===== src/rtl/mem_master_pkg.sv =====
// Shared encodings for mem_master: access sizes, FSM states and the beat-count helper.
package mem_master_pkg;

    localparam logic [1:0] SZ_BYTE = 2'b00;
    localparam logic [1:0] SZ_HALF = 2'b01;
    localparam logic [1:0] SZ_WORD = 2'b10;

    typedef enum logic [1:0] {
        StIdle,
        StAccess,
        StGap,
        StResp
    } state_e;

    // Size 2'b11 falls into the word case.
    function automatic logic [2:0] beat_count(input logic [1:0] size);
        case (size)
            SZ_BYTE: return 3'd1;
            SZ_HALF: return 3'd2;
            default: return 3'd4;
        endcase
    endfunction

endpackage


===== src/rtl/mem_master.sv =====
// Byte-serial memory master: splits a CPU byte/half/word access into 8-bit memory beats.
// Define MEM_MASTER_TIMEOUT_EN to add a per-beat wait timeout that ends the access with resp_err.
module mem_master
    import mem_master_pkg::*;
#(
    parameter int unsigned ADDR_W  = 8,
    parameter int unsigned TIMEOUT = 15
) (
    input  logic              clk,
    input  logic              reset,
    input  logic              req_valid,
    output logic              req_ready,
    input  logic              req_write,
    input  logic [1:0]        req_size,
    input  logic              req_signed,
    input  logic [ADDR_W-1:0] req_addr,
    input  logic [31:0]       req_wdata,
    output logic              resp_valid,
    output logic [31:0]       resp_rdata,
    output logic              resp_err,
    output logic [ADDR_W-1:0] mem_address,
    output logic [7:0]        mem_wdata,
    input  logic [7:0]        mem_rdata,
    output logic              mem_read,
    output logic              mem_write,
    input  logic              mem_ready
);

    state_e              state_q, state_d;
    logic                write_q;
    logic [1:0]          size_q;
    logic                signed_q;
    logic [ADDR_W-1:0]   addr_q;
    logic [31:0]         wdata_q;
    logic [1:0]          beat_q;
    logic [31:0]         rbuf_q;
    logic [31:0]         load_val;
    logic                accept;
    logic                beat_done;
    logic                last_beat;
    logic                timed_out;

    assign accept    = req_valid && req_ready;
    assign beat_done = (state_q == StAccess) && mem_ready;
    assign last_beat = ({1'b0, beat_q} == (beat_count(size_q) - 3'd1));

`ifdef MEM_MASTER_TIMEOUT_EN
    localparam int unsigned CntW = $clog2(TIMEOUT + 1);

    logic [CntW-1:0] tcnt_q;
    logic            err_q;

    // Counts waited ACCESS cycles of the current beat; cleared whenever a beat ends.
    assign timed_out = (state_q == StAccess) && !mem_ready && (tcnt_q == CntW'(TIMEOUT - 1));

    always_ff @(posedge clk) begin
        if (reset) begin
            tcnt_q <= '0;
            err_q  <= 1'b0;
        end else begin
            if ((state_q == StAccess) && !mem_ready) begin
                tcnt_q <= tcnt_q + CntW'(1);
            end else begin
                tcnt_q <= '0;
            end
            if (accept) begin
                err_q <= 1'b0;
            end else if (timed_out) begin
                err_q <= 1'b1;
            end
        end
    end

    assign resp_err = (state_q == StResp) && err_q;
`else
    logic unused_timeout;
    assign unused_timeout = ^TIMEOUT;
    assign timed_out      = 1'b0;
    assign resp_err       = 1'b0;
`endif

    always_comb begin
        state_d     = state_q;
        req_ready   = 1'b0;
        resp_valid  = 1'b0;
        mem_read    = 1'b0;
        mem_write   = 1'b0;
        mem_address = '0;
        mem_wdata   = 8'h00;
        unique case (state_q)
            StIdle: begin
                req_ready = 1'b1;
                if (req_valid) begin
                    state_d = StAccess;
                end
            end
            StAccess: begin
                mem_read    = !write_q;
                mem_write   = write_q;
                mem_address = addr_q + ADDR_W'(beat_q);
                mem_wdata   = wdata_q[{beat_q, 3'b000} +: 8];
                if (mem_ready) begin
                    state_d = last_beat ? StResp : StGap;
                end else if (timed_out) begin
                    state_d = StResp;
                end
            end
            StGap: begin
                state_d = StAccess;
            end
            StResp: begin
                resp_valid = 1'b1;
                state_d    = StIdle;
            end
            default: begin
                state_d = StIdle;
            end
        endcase
    end

    always_comb begin
        case (size_q)
            SZ_BYTE: load_val = {{24{signed_q & rbuf_q[7]}}, rbuf_q[7:0]};
            SZ_HALF: load_val = {{16{signed_q & rbuf_q[15]}}, rbuf_q[15:0]};
            default: load_val = rbuf_q;
        endcase
    end

    // Stores and timed-out accesses report zero data.
    assign resp_rdata = ((state_q == StResp) && !write_q && !resp_err) ? load_val : 32'h0;

    always_ff @(posedge clk) begin
        if (reset) begin
            state_q  <= StIdle;
            write_q  <= 1'b0;
            size_q   <= SZ_BYTE;
            signed_q <= 1'b0;
            addr_q   <= '0;
            wdata_q  <= 32'h0;
            beat_q   <= 2'd0;
            rbuf_q   <= 32'h0;
        end else begin
            state_q <= state_d;
            if (accept) begin
                write_q  <= req_write;
                size_q   <= req_size;
                signed_q <= req_signed;
                addr_q   <= req_addr;
                wdata_q  <= req_wdata;
                beat_q   <= 2'd0;
                rbuf_q   <= 32'h0;
            end else if (beat_done) begin
                if (!write_q) begin
                    rbuf_q[{beat_q, 3'b000} +: 8] <= mem_rdata;
                end
                if (!last_beat) begin
                    beat_q <= beat_q + 2'd1;
                end
            end
        end
    end

endmodule


===== config.mk =====
export PLATFORM = asap7
export DESIGN_NAME = mem_master
export DESIGN_NICKNAME = d
export VERILOG_FILES = /design/src/rtl/mem_master_pkg.sv /design/src/rtl/mem_master.sv
export SDC_FILE = /design/constraint.sdc
export NUM_CORES = 1
export LEC_CHECK = 0
export BUFFER_PORTS_ARGS = -buffer_cell BUFx4_ASAP7_75t_R
export CAP_MARGIN = 15
export CORE_ASPECT_RATIO = 1.1
export CORE_MARGIN = 1.2
export CORE_UTILIZATION = 50
export CORNER = WC
export DETAILED_ROUTE_END_ITERATION = 10
export PLACE_DENSITY = 0.75
export SLEW_MARGIN = 15
export SYNTH_ARGS = -nofsm -noshare
export SYNTH_HDL_FRONTEND = slang
export SYNTH_SLANG_ARGS = --single-unit
export TNS_END_PERCENT = 20

===== constraint.sdc =====
# times in ps, capacitances in fF
create_clock -name clk -period 650 [get_ports clk]
set_clock_uncertainty 10 [all_clocks]
set_input_delay 97.5 -clock clk [delete_from_list [all_inputs] [get_ports clk]]
set_output_delay 97.5 -clock clk [all_outputs]
set_load 5 [all_outputs]

### Word-level counts from Yosys, hierarchy flattened

Index checks and enable logic that the tools add are counted.

| cells by class | value |
|---|---|
| reductions and logical operators | 10 |
| eq/ne operators | 7 |
| bitwise logic cells | 4 |
| muxes and demuxes | 14 |
| add/subtract/negate cells | 4 |
| shifts and indexed selects | 3 |

Operator list:

| cell | count |
|---|---|
| 32-bit case mux with 2 select lines | 1 |
| 32-bit bitwise mux | 1 |
| 32-bit two-way mux | 1 |
| 8-bit by 7-bit variable shift with 32-bit output (first input constant) | 1 |
| 32-bit by 6-bit variable part select with 8-bit output | 1 |
| 8-bit by 7-bit variable part select with 32-bit output | 1 |
| 8-bit two-way mux | 2 |
| 8-bit by 2-bit adder with 8-bit output | 1 |
| 2-bit case mux with 4 select lines | 1 |
| 5-bit negation with 7-bit output | 1 |
| 3-bit case mux with 2 select lines | 1 |
| 2-bit AND reduction | 3 |
| 1-bit two-way mux | 5 |
| 2-bit by 1-bit == test with 1-bit output (second input constant) | 2 |
| 2-bit == test (second input constant) | 2 |
| 2-bit logical NOT | 2 |
| 2-bit two-way mux | 2 |
| 2-bit != test (second input constant) | 2 |
| 2-bit by 3-bit == test with 1-bit output | 1 |
| 1-bit logical AND | 3 |
| 3-bit by 1-bit subtractor with 3-bit output (second input constant) | 1 |
| 2-bit by 1-bit adder with 2-bit output (second input constant) | 1 |
| 1-bit AND | 2 |
| 1-bit NOT | 2 |
| other kinds (2) | 2 |

| storage, ports and cells | value |
|---|---|
| word-level logic and storage cells | 50 |
| output and inout bits | 53 |
| register bits | 80 |
| input bits | 56 |

### Longest topological paths before layout

Gate-level depths: netlist of run 1.

| depth | value |
|---|---|
| word-level depth | 7 |
| depth in mapped cells | 9 |
| gate-level depth less buffers | 6 |

### Least setup slack after synthesis of run 1

Ideal clock, no wire load.

| timing | value |
|---|---|
| path kind | reg2out |
| start point | reg beat_q[0] |
| end point | out mem_address[5] |
| arrival | 499.1 ps |
| cell stages (with the launch flop) | 10 |
| buffers on the path | 3 |
| required time | 542.5 ps |
| path slack | 43.4 ps |
| cells stage by stage | DFFHQNx1 > BUFx2 > BUFx3 > BUFx2 > OR2x2 > FAx1 > INVx1 > OR4x1 > XNOR2x2 > AND2x2 |

| between the ends | value |
|---|---|
| longest elaborated chain between the ends | 2 |

RTL lines:

| element | RTL line | text |
|---|---|---|
| start, declared | mem_master.sv:35 | `logic [1:0] beat_q;` |
| start signal, assigned | mem_master.sv:157 | `beat_q <= beat_q + 2'd1;` |
| 8-bit by 2-bit adder with 8-bit output | mem_master.sv:100 | `mem_address = addr_q + ADDR_W'(beat_q);` |
| 8-bit two-way mux | mem_master.sv:90 | `unique case (state_q)` |
| end, declared | mem_master.sv:21 | `output logic [ADDR_W-1:0] mem_address,` |

No other way between the ends.

### Worst setup path after layout of run 1

| timing | value |
|---|---|
| start point | reg addr_q[0] |
| end point | out mem_address[5] |

| between the ends | value |
|---|---|
| longest elaborated chain between the ends | 2 |

RTL lines:

| element | RTL line | text |
|---|---|---|
| start, declared | mem_master.sv:33 | `logic [ADDR_W-1:0] addr_q;` |
| start signal, assigned | mem_master.sv:148 | `addr_q <= req_addr;` |
| 8-bit by 2-bit adder with 8-bit output | mem_master.sv:100 |  |
| 8-bit two-way mux | mem_master.sv:90 |  |

No other way between the ends.

==> metrics.log, run 1 <==
[metrics] leading cell type by number of instances after synthesis: DFFHQNx1
[metrics] fraction of layout cells with a size suffix above 1: 46.0%
[metrics] number of different library cells in the post-synthesis netlist: 28
[metrics] number of I/O port buffers: 107
[metrics] die area: 188 sq um
[metrics] Avg Cell Area, Syn: about 0.12 sq um
[metrics] number of diodes added for antenna fixing: 0
[metrics] net count of the mapped netlist: about 600
[metrics] sequential group share of total power: between 50 and 60%
[metrics] clock tree from TritonCTS: done
[metrics] post-route total power: approximately 250 uW
[metrics] number of storage elements in the synthesis netlist: 80
[metrics] maximum net fanout on the critical path: 3
[metrics] Detailed Place HPWL: 978 um
[metrics] Power Internal: between 150 and 200 uW
[metrics] M3 wire len: 630 um
[metrics] sequential fraction of the synthesis area: 36.5%
[metrics] number of nets with antenna violations after detailed routing: 0
[metrics] worst hold-check path type: in2reg
[metrics] number of design-rule violations left by the first detailed-router iteration: 138
[metrics] Area growth, synth to finish: 14.9%
[metrics] Via Count: 4630
[metrics] Max Root-Sink Buffers: 2
[metrics] Num CTS Buffers: 9
[metrics] clock period minus final worst setup slack: 623 ps
[metrics] net switching share of the total power: 27.4%
[metrics] Place WS: approximately 120 ps
[metrics] worst hold stages: 3
[metrics] power density normalized to cell area: around 3400 nW/um^2
[metrics] largest area contributor in the netlist: DFFHQNx1
[metrics] starting utilization of the core area: between 50% and 60%
[metrics] crit start category: register
[metrics] Synth top area share: 36.5%
[metrics] number of core rows: 43
[metrics] pin count of the biggest net entering global routing: 46
[metrics] synth cell count leaders: DFFHQNx1, INVx1, OA211x2, BUFx2, AND3x1
[metrics] clock sink count: 80
[metrics] flop2flop setup slack: ~140 ps
[metrics] uppermost signal routing layer after detailed routing: M5
[metrics] count of pins on the block boundary: ~110
[metrics] M4 WL: 130 um
[metrics] async set-reset flop share out of synthesis: 0%
[metrics] Die Wd: 13.2 um
[metrics] via count of the first global-routing pass: 4421
[metrics] worst slew margin relative to its limit: about a third
[metrics] MaxCap Viol Count: 0
[metrics] most instantiated flip-flop cell in the synthesis netlist: DFFHQNx1
[metrics] RSZ-0062 raised after global routing: false
[metrics] combinational group share of total power: 21.2%
[metrics] average wire length per cell after detail routing: approximately 1.9 um
[metrics] main area contributors after synthesis: DFFHQNx1, OA211x2, AND3x1
[metrics] sum of routed wire length over all layers: between 1 and 1.5 mm
[metrics] total global routing overflow: 0
[metrics] Final TNS setup: 0 ps
[metrics] final setup violating endpoints: 0
[metrics] number of warnings reported in the yosys synthesis log: 1
[metrics] Worst Path Arrival: a little over 500 ps
[metrics] H-tree level count: 3
[metrics] cell at the root of the clock tree: BUFx4
[metrics] Worst VDD drop: 1.54 mV
[metrics] clock latency on the worst-skew pair: a little over 90 ps
[metrics] Synth Instances: between 500 and 600
[metrics] Switching Power: 69.0 uW
[metrics] overall track demand over capacity in global routing: 8.40%
[metrics] average vias per placed instance: slightly below 7
[metrics] Chip Height: between 10 and 15 um
[metrics] Setup CP Type: reg2out
[metrics] slew at the pin closest to its max-slew limit: 216 ps
[metrics] detailed-routing wirelength on M2: 464 um
[metrics] Leakage: ~1.1 uW
[metrics] Total Nets Final: 650
[metrics] number of DRC violations after detailed routing: 0
[metrics] min setup slack post-route: 27.1 ps
[metrics] number of pins exceeding their max-slew limit in the final report: 0
[metrics] logic depth of the worst register-to-register path: 6
[metrics] fin crit share: 95.8%
[metrics] RD Place Congestion: between 0.5 and 0.6
[metrics] status: finished clean
[metrics] endpoint kind of the worst setup timing path: primary output
[metrics] Pre-Repair DR Iteration Count: 4
[metrics] final hold vios: 0
[metrics] clock slew at reported path FFs: approximately 37 ps
[metrics] Fmax: 1.61 GHz
[metrics] Placeable Area: 124 sq um
[metrics] Req. time, crit path: 543 ps
[metrics] area of the mapped netlist: 63.9 sq um
[metrics] clock power share: ~28%
[metrics] global-route wire length before repair: 2.10 mm
[metrics] number of resized instances in the post-cts repair step: 0
flip-flops by register name, indices dropped and copies added (netlist names):
signal,flops
beat_q,2
signed_q,1
rbuf_q,32
write_q,1
state_q,2
addr_q,8
size_q,2
wdata_q,32
worst max-delay path: stages, from the launching register on:
cell	delay [ps]
DFFHQNx1	98
OR2x2	48
FAx1	49
INVx1	39
OR4x1	70
XNOR2x2	43
AND2x2	29
BUFx4	47
per-layer routing:
metal	vias up	global-route usage, %
M1	1865	-
M2	2370	17.8
M3	313	16.4
M4	82	3.08
M5	0	3.85
M6	0	0
M7	-	0
power by group through the flow:
stage	Sequential, uW	Combinational [uW]	Clock, uW
finish	129	53.4	69.6
global route	129	55.9	73.6
CTS	129	53.7	70.3
detailed placement	133	53.4	0
global placement	133	53.3	0
floorplan	131	49.0	0
area by class of cell:
| class | count | area [sq um] |
|---|---|---|
| fillers | 683 | 50.6 |
| multi-input cells | 323 | 31.6 |
| flip-flops and latches | 80 | 23.3 |
| repair buffers | 116 | 11.7 |
| inverters | 62 | 2.71 |
| well taps | 86 | 2.51 |
| clock buffers | 12 | 1.31 |
| clock inverters | 4 | 0.321 |
| tie cells | 1 | 0.0437 |
per-stage QoR:
stage | instances | hold WS [ps] | area, sq um | utilization [%]
CTS | 683 | 38.3 | 73.4 | 59.1
finish | 684 | 41.0 | 73.5 | 59.2
detailed placement | 667 | 103 | 71.8 | 57.8
floorplan | 546 | 101 | 63.9 | -
global route | 684 | 35.4 | 73.5 | 59.2
global placement | 667 | 102 | 71.8 | 57.8
path summary, 6_finish.rpt:
kind	start	to
worst min register to register	rbuf_q[4]	rbuf_q[4]
worst min-delay path	reset	state_q[0]
worst max register to register	state_q[1]	rbuf_q[26]
worst max-delay path	addr_q[0]	mem_address[5]
placed cells by master, fill, tap and decap left out, drive strengths merged, types with 15 or more instances in the layout:
master and count:
BUF 128, DFFHQN 80, INV 66, OA211 60
AND3 58, NAND2 41, AO21 37, OA21 34
NOR2 29, OR2 27, AND2 15
cell families (layout without fill, tap and decap cells):
family,count (synthesis),after routing,share of synthesized area (%)
compound gates,134,134,22.1
xor+xnor,4,4,1.00
fa+ha+maj,1,1,0.319
buf+inv,142,194,14.1
flops,80,80,36.5
other cells,1,1,0.0684
simple gates,184,184,26.0
repair_timing:
action	in CTS	in global routing
endpoints found under the setup margin	0	1
hold buffers	0	0
setup buffers	0	1
(Power assumes the default switching activity.)
==> run 2, diff against run 1 <==
--- a/config.mk
+++ b/config.mk
@@ -12,6 +12,7 @@
 export CORE_UTILIZATION = 50
 export CORNER = WC
 export DETAILED_ROUTE_END_ITERATION = 10
+export GPL_TIMING_DRIVEN = 0
 export PLACE_DENSITY = 0.75
 export SLEW_MARGIN = 15
 export SYNTH_ARGS = -nofsm -noshare
==> run 2 against run 1 <==
Against the previous run: critical path depth grew 1; total power grew 4.0%; global-route usage grew 0.76 points; routed wire length grew 8.5%; first-iteration DRC count shrank 41%; non-clock buffer count grew 76; register-to-register slack gained 110 ps; via count grew 7.2%; core utilization grew 4.9 points; cell area grew 8.2%; fmax shrank 0.35%; worst hold slack lost 0.88 ps; critical path type unchanged; largest cell class unchanged; highest routed layer unchanged.
==> metrics.log, run 2 (same netlist as run 1, synthesis figures left out) <==
[metrics] overall track demand over capacity in global routing: 9.16% (+0.76 points)
[metrics] count of hold buffers inserted by post-cts repair: 0 (unchanged)
[metrics] total global routing overflow: 0 (unchanged)
[metrics] clock latency on the worst-skew pair: 92 ps (about the same)
[metrics] Placeable Area: 124 sq um (unchanged)
[metrics] number of I/O port buffers: 107 (unchanged)
[metrics] MaxCap Viol Count: 0 (unchanged)
[metrics] sum of routed wire length over all layers: 1.41 mm (+8.5%)
[metrics] total of fill cells in the finished design: 702 (+2.8%)
[metrics] Final Instance Area: 79.5 sq um (+8.2%)
[metrics] average vias per placed instance: 6.53 (-3.5%)
[metrics] biggest regs: rbuf_q (32), wdata_q (32), addr_q (8)
[metrics] most common cell after layout, fill and taps aside: BUFx4
[metrics] via count of the first global-routing pass: 4907 (+11%)
[metrics] RD Place Congestion: 0.604 (+2.6%)
[metrics] number of pins exceeding their max-slew limit in the final report: 0 (unchanged)
[metrics] number of nets with antenna violations after detailed routing: 0 (unchanged)
[metrics] cell at the root of the clock tree: BUFx4
[metrics] commonest non-fill, non-tap cells in the layout: BUFx4, DFFHQNx1, BUFx2
[metrics] worst hold-check path type: in2reg
[metrics] Switching Power: 70.3 uW (+1.8%)
[metrics] placed cell areas: 77.4 sq um (+7.8%)
[metrics] Via Count: 4965 (+7.2%)
[metrics] die area: 188 sq um (unchanged)
[metrics] Fmax: 1.60 GHz (-0.35%)
[metrics] number of diodes added for antenna fixing: 0 (unchanged)
[metrics] number of core rows: 43 (unchanged)
[metrics] net switching share of the total power: 26.9% (-0.58 points)
[metrics] status: finished clean
[metrics] final hold vios: 0 (unchanged)
[metrics] Area growth, synth to finish: 24.3%
[metrics] Chip Height: 14.3 um (unchanged)
[metrics] number of design-rule violations left by the first detailed-router iteration: 81 (-41%)
[metrics] maximum net fanout on the critical path: 3 (unchanged)
[metrics] Max Root-Sink Buffers: 2 (unchanged)
[metrics] Worst Path Arrival: 518 ps (+2 ps)
[metrics] power density normalized to cell area: 3290 nW/um^2 (-3.9%)
[metrics] count of pins on the block boundary: 109 (unchanged)
[metrics] clock period minus final worst setup slack: 625 ps (+2.19 ps)
[metrics] starting utilization of the core area: 51.5% (unchanged)
[metrics] fin crit share: 96.2% (+0.34 points)
[metrics] Leakage: 1.19 uW (+13%)
[metrics] clock sink count: 80 (unchanged)
[metrics] endpoint kind of the worst setup timing path: primary output
[metrics] combinational group share of total power: 24.9% (+3.7 points)
[metrics] number of DRC violations after detailed routing: 0 (unchanged)
[metrics] clock tree from TritonCTS: done
[metrics] average wire length per cell after detail routing: 1.86 um (-2.3%)
[metrics] Total Nets Final: 726 (+12%)
[metrics] total placed cells including tap cells: 739 (+11%)
[metrics] clock power share: 26.4% (-1.3 points)
[metrics] Place WS: -21.0 ps (-142 ps)
[metrics] RSZ-0062 raised after global routing: false
[metrics] H-tree level count: 3 (unchanged)
[metrics] final instance count without filler cells: 760 (+11%)
[metrics] pin count of the biggest net entering global routing: 20 (-57%)
[metrics] global-route wire length before repair: 2.27 mm (+8.3%)
[metrics] worst slew margin relative to its limit: 57.9% (+25 points)
[metrics] Setup CP Type: reg2out
[metrics] final setup violating endpoints: 0 (unchanged)
[metrics] Req. time, crit path: 543 ps (about the same)
[metrics] clock slew at reported path FFs: 36 ps (about the same)
[metrics] Die Wd: 13.2 um (unchanged)
[metrics] Worst VDD drop: 2.35 mV (+53%)
[metrics] Detailed Place HPWL: 1.14 mm (+16%)
[metrics] Pre-Repair DR Iteration Count: 4 (unchanged)
[metrics] crit start category: register
[metrics] slew at the pin closest to its max-slew limit: 135 ps (-81.2 ps)
[metrics] fraction of layout cells with a size suffix above 1: 51.9% (+5.9 points)
[metrics] Num CTS Buffers: 9 (unchanged)
[metrics] sequential group share of total power: 48.7% (-2.4 points)
[metrics] Power Internal: 190 uW (+4.8%)
[metrics] min setup slack post-route: 24.9 ps (-2.19 ps)
[run 2: power groups by stage]
stage	Sequential, uW	Clock, uW	Combinational [uW]
final	127	69.0	65.1
after global placement	132	0	64.1
after floorplan	131	0	49.0
after CTS	128	69.6	65.3
after global routing	128	73.0	68.1
after detailed placement	132	0	64.6
[run 2: worst paths after layout]
| path | start | end | slack [ps] | cells past startpoint |
|---|---|---|---|---|
| setup / recovery | beat_q[0] | mem_address[6] | 25 | 8 |
| hold / removal | reset | state_q[0] | 40 | 3 |
| setup reg to reg | beat_q[1] | rbuf_q[10] | 247 | 5 |
| hold reg to reg | rbuf_q[0] | rbuf_q[0] | 104 | 3 |
[run 2: cell type report]
class                   count  area, sq um  share of cell area, %
plain buffers              78         6.21                   7.81
clock buffers              14         1.46                   1.83
clock inverters             2        0.146                  0.183
inverters                  62         2.71                   3.41
multi-input cells         323         31.6                   39.7
flip-flops and latches     80         23.3                   29.3
well taps                  86         2.51                   3.15
tie cells                   1       0.0437                 0.0550
repair buffers            114         11.5                   14.5
[run 2: stage by stage]
| step | util [%] | TNS (ps) | hold WS, ps | total power, uW |
|---|---|---|---|---|
| 2_1_floorplan | - | 0 | 101 | 180 |
| 3_3_place_gp | 62.3 | -12.7 | 102 | 196 |
| 3_5_place_dp | 62.3 | -21.0 | 104 | 197 |
| 4_1_cts | 64.1 | -7.50 | 38.8 | 262 |
| 5_1_grt | 64.1 | 0 | 36.0 | 269 |
| 6_report | 64.1 | 0 | 40.1 | 262 |
[run 2: worst max-delay path, cell delays in order, from the launching register on]
cell      delay [ps]
DFFHQNx1          92
BUFx6f            36
OR2x2             36
FAx1              47
BUFx3             47
AND4x1            58
OR2x2             37
AND3x1            40
BUFx6f            32
[run 2: repair_timing]
action | 4_1_cts | 5_1_grt
hold endpoints to repair | 0 | 0
gates cloned | 0 | 1
setup buffers | 4 | 2
pin swaps | 4 | 2
setup endpoints to repair | 7 | 4
gates resized for setup | 10 | 0
[run 2: layer usage]
layer	up-vias	GRT usage, %	wire, um
M1	2017	-	-
M2	2555	18.1	482
M3	313	19.0	701
M4	80	3.58	147
M5	0	3.93	78
M6	0	0	0
M7	-	0	0
==> run 3, diff against run 2 <==
--- a/config.mk
+++ b/config.mk
@@ -13,6 +13,7 @@
 export CORNER = WC
 export DETAILED_ROUTE_END_ITERATION = 10
 export GPL_TIMING_DRIVEN = 0
+export MAX_ROUTING_LAYER = M5
 export PLACE_DENSITY = 0.75
 export SLEW_MARGIN = 15
 export SYNTH_ARGS = -nofsm -noshare
==> run 3 against run 2 <==
Against the previous run: non-clock buffer count stayed put; flip-flop and latch count stayed put; fmax is 0.13% higher; core utilization stayed put; worst setup slack better by 0.82 ps; first-iteration DRC count is 58% higher; clock power hardly changed; routed wire length is 0.35% higher; worst hold slack better by 0.61 ps; largest power group unchanged.
==> metrics.log, run 3 (same netlist as run 1, synthesis figures left out) <==
[metrics] sum of routed wire length over all layers: 1.42 mm (+0.35%)
[metrics] Placeable Area: 124 sq um (unchanged)
[metrics] total global routing overflow: 0 (unchanged)
[metrics] power density normalized to cell area: 3290 nW/um^2 (about the same)
[metrics] Via Count: 5000 (+0.70%)
[metrics] clock latency on the worst-skew pair: 92 ps (about the same)
[metrics] Leakage: 1.19 uW (unchanged)
[metrics] crit start category: register
[metrics] number of nets with antenna violations after detailed routing: 0 (unchanged)
[metrics] number of design-rule violations left by the first detailed-router iteration: 128 (+58%)
[metrics] number of diodes added for antenna fixing: 0 (unchanged)
[metrics] overall track demand over capacity in global routing: 11.9% (+2.7 points)
[metrics] number of core rows: 43 (unchanged)
[metrics] RSZ-0062 raised after global routing: false
[metrics] endpoint kind of the worst setup timing path: primary output
[metrics] average vias per placed instance: 6.58 (+0.70%)
[metrics] fraction of layout cells with a size suffix above 1: 51.9% (unchanged)
[metrics] worst slack on hold paths: 40.7 ps (+0.612 ps)
[metrics] min setup slack post-route: 25.7 ps (+0.817 ps)
[metrics] clock slew at reported path FFs: 36 ps (about the same)
[metrics] Setup CP Type: reg2out
[metrics] commonest non-fill, non-tap cells in the layout: BUFx4, DFFHQNx1, BUFx2
[metrics] global-route wire length before repair: 2.27 mm (-0.13%)
[metrics] Fmax: 1.60 GHz (+0.13%)
[metrics] average wire length per cell after detail routing: 1.86 um (+0.35%)
[metrics] starting utilization of the core area: 51.5% (unchanged)
[metrics] Detailed Place HPWL: 1.14 mm (unchanged)
[metrics] slew at the pin closest to its max-slew limit: 135 ps (-0.0282 ps)
[metrics] Place WS: -21.1 ps (-0.0743 ps)
[metrics] Max Root-Sink Buffers: 2 (unchanged)
[metrics] clock period minus final worst setup slack: 624 ps (-0.817 ps)
[metrics] worst slew margin relative to its limit: 57.9% (about the same)
[metrics] die area: 188 sq um (unchanged)
[metrics] Pre-Repair DR Iteration Count: 4 (unchanged)
[metrics] Final TNS setup: 0 ps (unchanged)
[metrics] clock sink count: 80 (unchanged)
[metrics] H-tree level count: 3 (unchanged)
[metrics] Total Nets Final: 726 (unchanged)
[metrics] placed cell areas: 77.4 sq um (unchanged)
[metrics] Num CTS Buffers: 9 (unchanged)
[metrics] Area growth, synth to finish: 24.3% (unchanged)
[metrics] cell at the root of the clock tree: BUFx4
[metrics] RD Place Congestion: 0.671 (+11%)
[metrics] count of pins on the block boundary: 109 (unchanged)
[metrics] Die Wd: 13.2 um (unchanged)
[metrics] final hold vios: 0 (unchanged)
[metrics] worst hold-check path type: in2reg
[metrics] clock tree from TritonCTS: done
[metrics] status: finished clean
[metrics] maximum net fanout on the critical path: 3 (unchanged)
[metrics] Final Instance Area: 79.5 sq um (unchanged)
[metrics] final core occ: 64.1% (unchanged)
[metrics] Worst path max stage delay: 91 ps (about the same)
[metrics] number of I/O port buffers: 107 (unchanged)
[metrics] Chip Height: 14.3 um (unchanged)
[metrics] Worst path slowest cell: DFFHQNx1
[metrics] most common cell after layout, fill and taps aside: BUFx4
[metrics] number of pins exceeding their max-slew limit in the final report: 0 (unchanged)
[metrics] fin crit share: 96.0% (-0.13 points)
[metrics] biggest regs: rbuf_q (32), wdata_q (32), addr_q (8)
[metrics] pin count of the biggest net entering global routing: 20 (unchanged)
[metrics] via count of the first global-routing pass: 4903 (-0.082%)
[metrics] Req. time, crit path: 543 ps (about the same)
[metrics] final setup violating endpoints: 0 (unchanged)
[metrics] number of DRC violations after detailed routing: 0 (unchanged)
[metrics] MaxCap Viol Count: 0 (unchanged)
[metrics] Worst Path Arrival: 517 ps (about the same)
[metrics] worst-path cell chain: BUFx6f -> OR2x2 -> FAx1 -> BUFx3 -> AND4x1 -> OR2x2 -> AND3x1 -> BUFx6f
[metrics] Worst VDD drop: 2.35 mV (about the same)
run 3: cell counts in the layout (fill, tap and decap cells not counted):
No cell type changed its count.
run 3: area by class of cell:
| type | count | area, sq um |
|---|---|---|
| plain buffers | 78 | 6.21 |
| inverters | 62 | 2.71 |
| well taps | 86 | 2.51 |
| repair buffers | 114 | 11.5 |
| clock inverters | 2 | 0.146 |
| tie cells | 1 | 0.0437 |
| clock buffers | 14 | 1.46 |
| fillers | 701 | 44.6 |
| flip-flops and latches | 80 | 23.3 |
| multi-input cells | 323 | 31.6 |
run 3: final timing paths:
path	start	end	slack, ps	cells past startpoint
setup / recovery	beat_q[0]	mem_address[6]	26	8
hold / removal	reset	state_q[0]	41	3
hold reg to reg	rbuf_q[0]	rbuf_q[0]	104	3
setup reg to reg	beat_q[1]	rbuf_q[10]	244	5
run 3: through the flow:
step	instances	power (uW)
after floorplan	546	180
after global placement	739	196
after detailed placement	739	197
after CTS	758	262
after global routing	760	269
final	760	262
run 3: repair_timing:
| item | CTS | global route |
|---|---|---|
| setup endpoints to repair | 7 | 4 |
| hold buffers | 0 | 0 |
| gates cloned | 0 | 1 |
| setup buffers | 4 | 2 |
| resized for setup | 10 | 0 |
| pin swaps | 4 | 2 |
run 3: power breakdown:
group,leakage [uW],internal [uW],total (uW),switching (uW)
logic,0.949,35.8,65.2,28.5
registers,0.214,123,128,4.11
clock network,0.0259,31.2,68.8,37.6
run 3: routing by layer:
layer / routed length (um) / global-route usage, %
M7: 0 / -
M4: 121 / 2.90
M2: 504 / 18.7
M5: 77 / 3.80
M3: 711 / 19.1
M6: 0 / -
run 3: critical path, delay by kind of cell, from the launching register on:
family        cells  cell delay, ps
flops             1              91
simple gates      4             172
fa+ha+maj         1              46
buf+inv           3             114
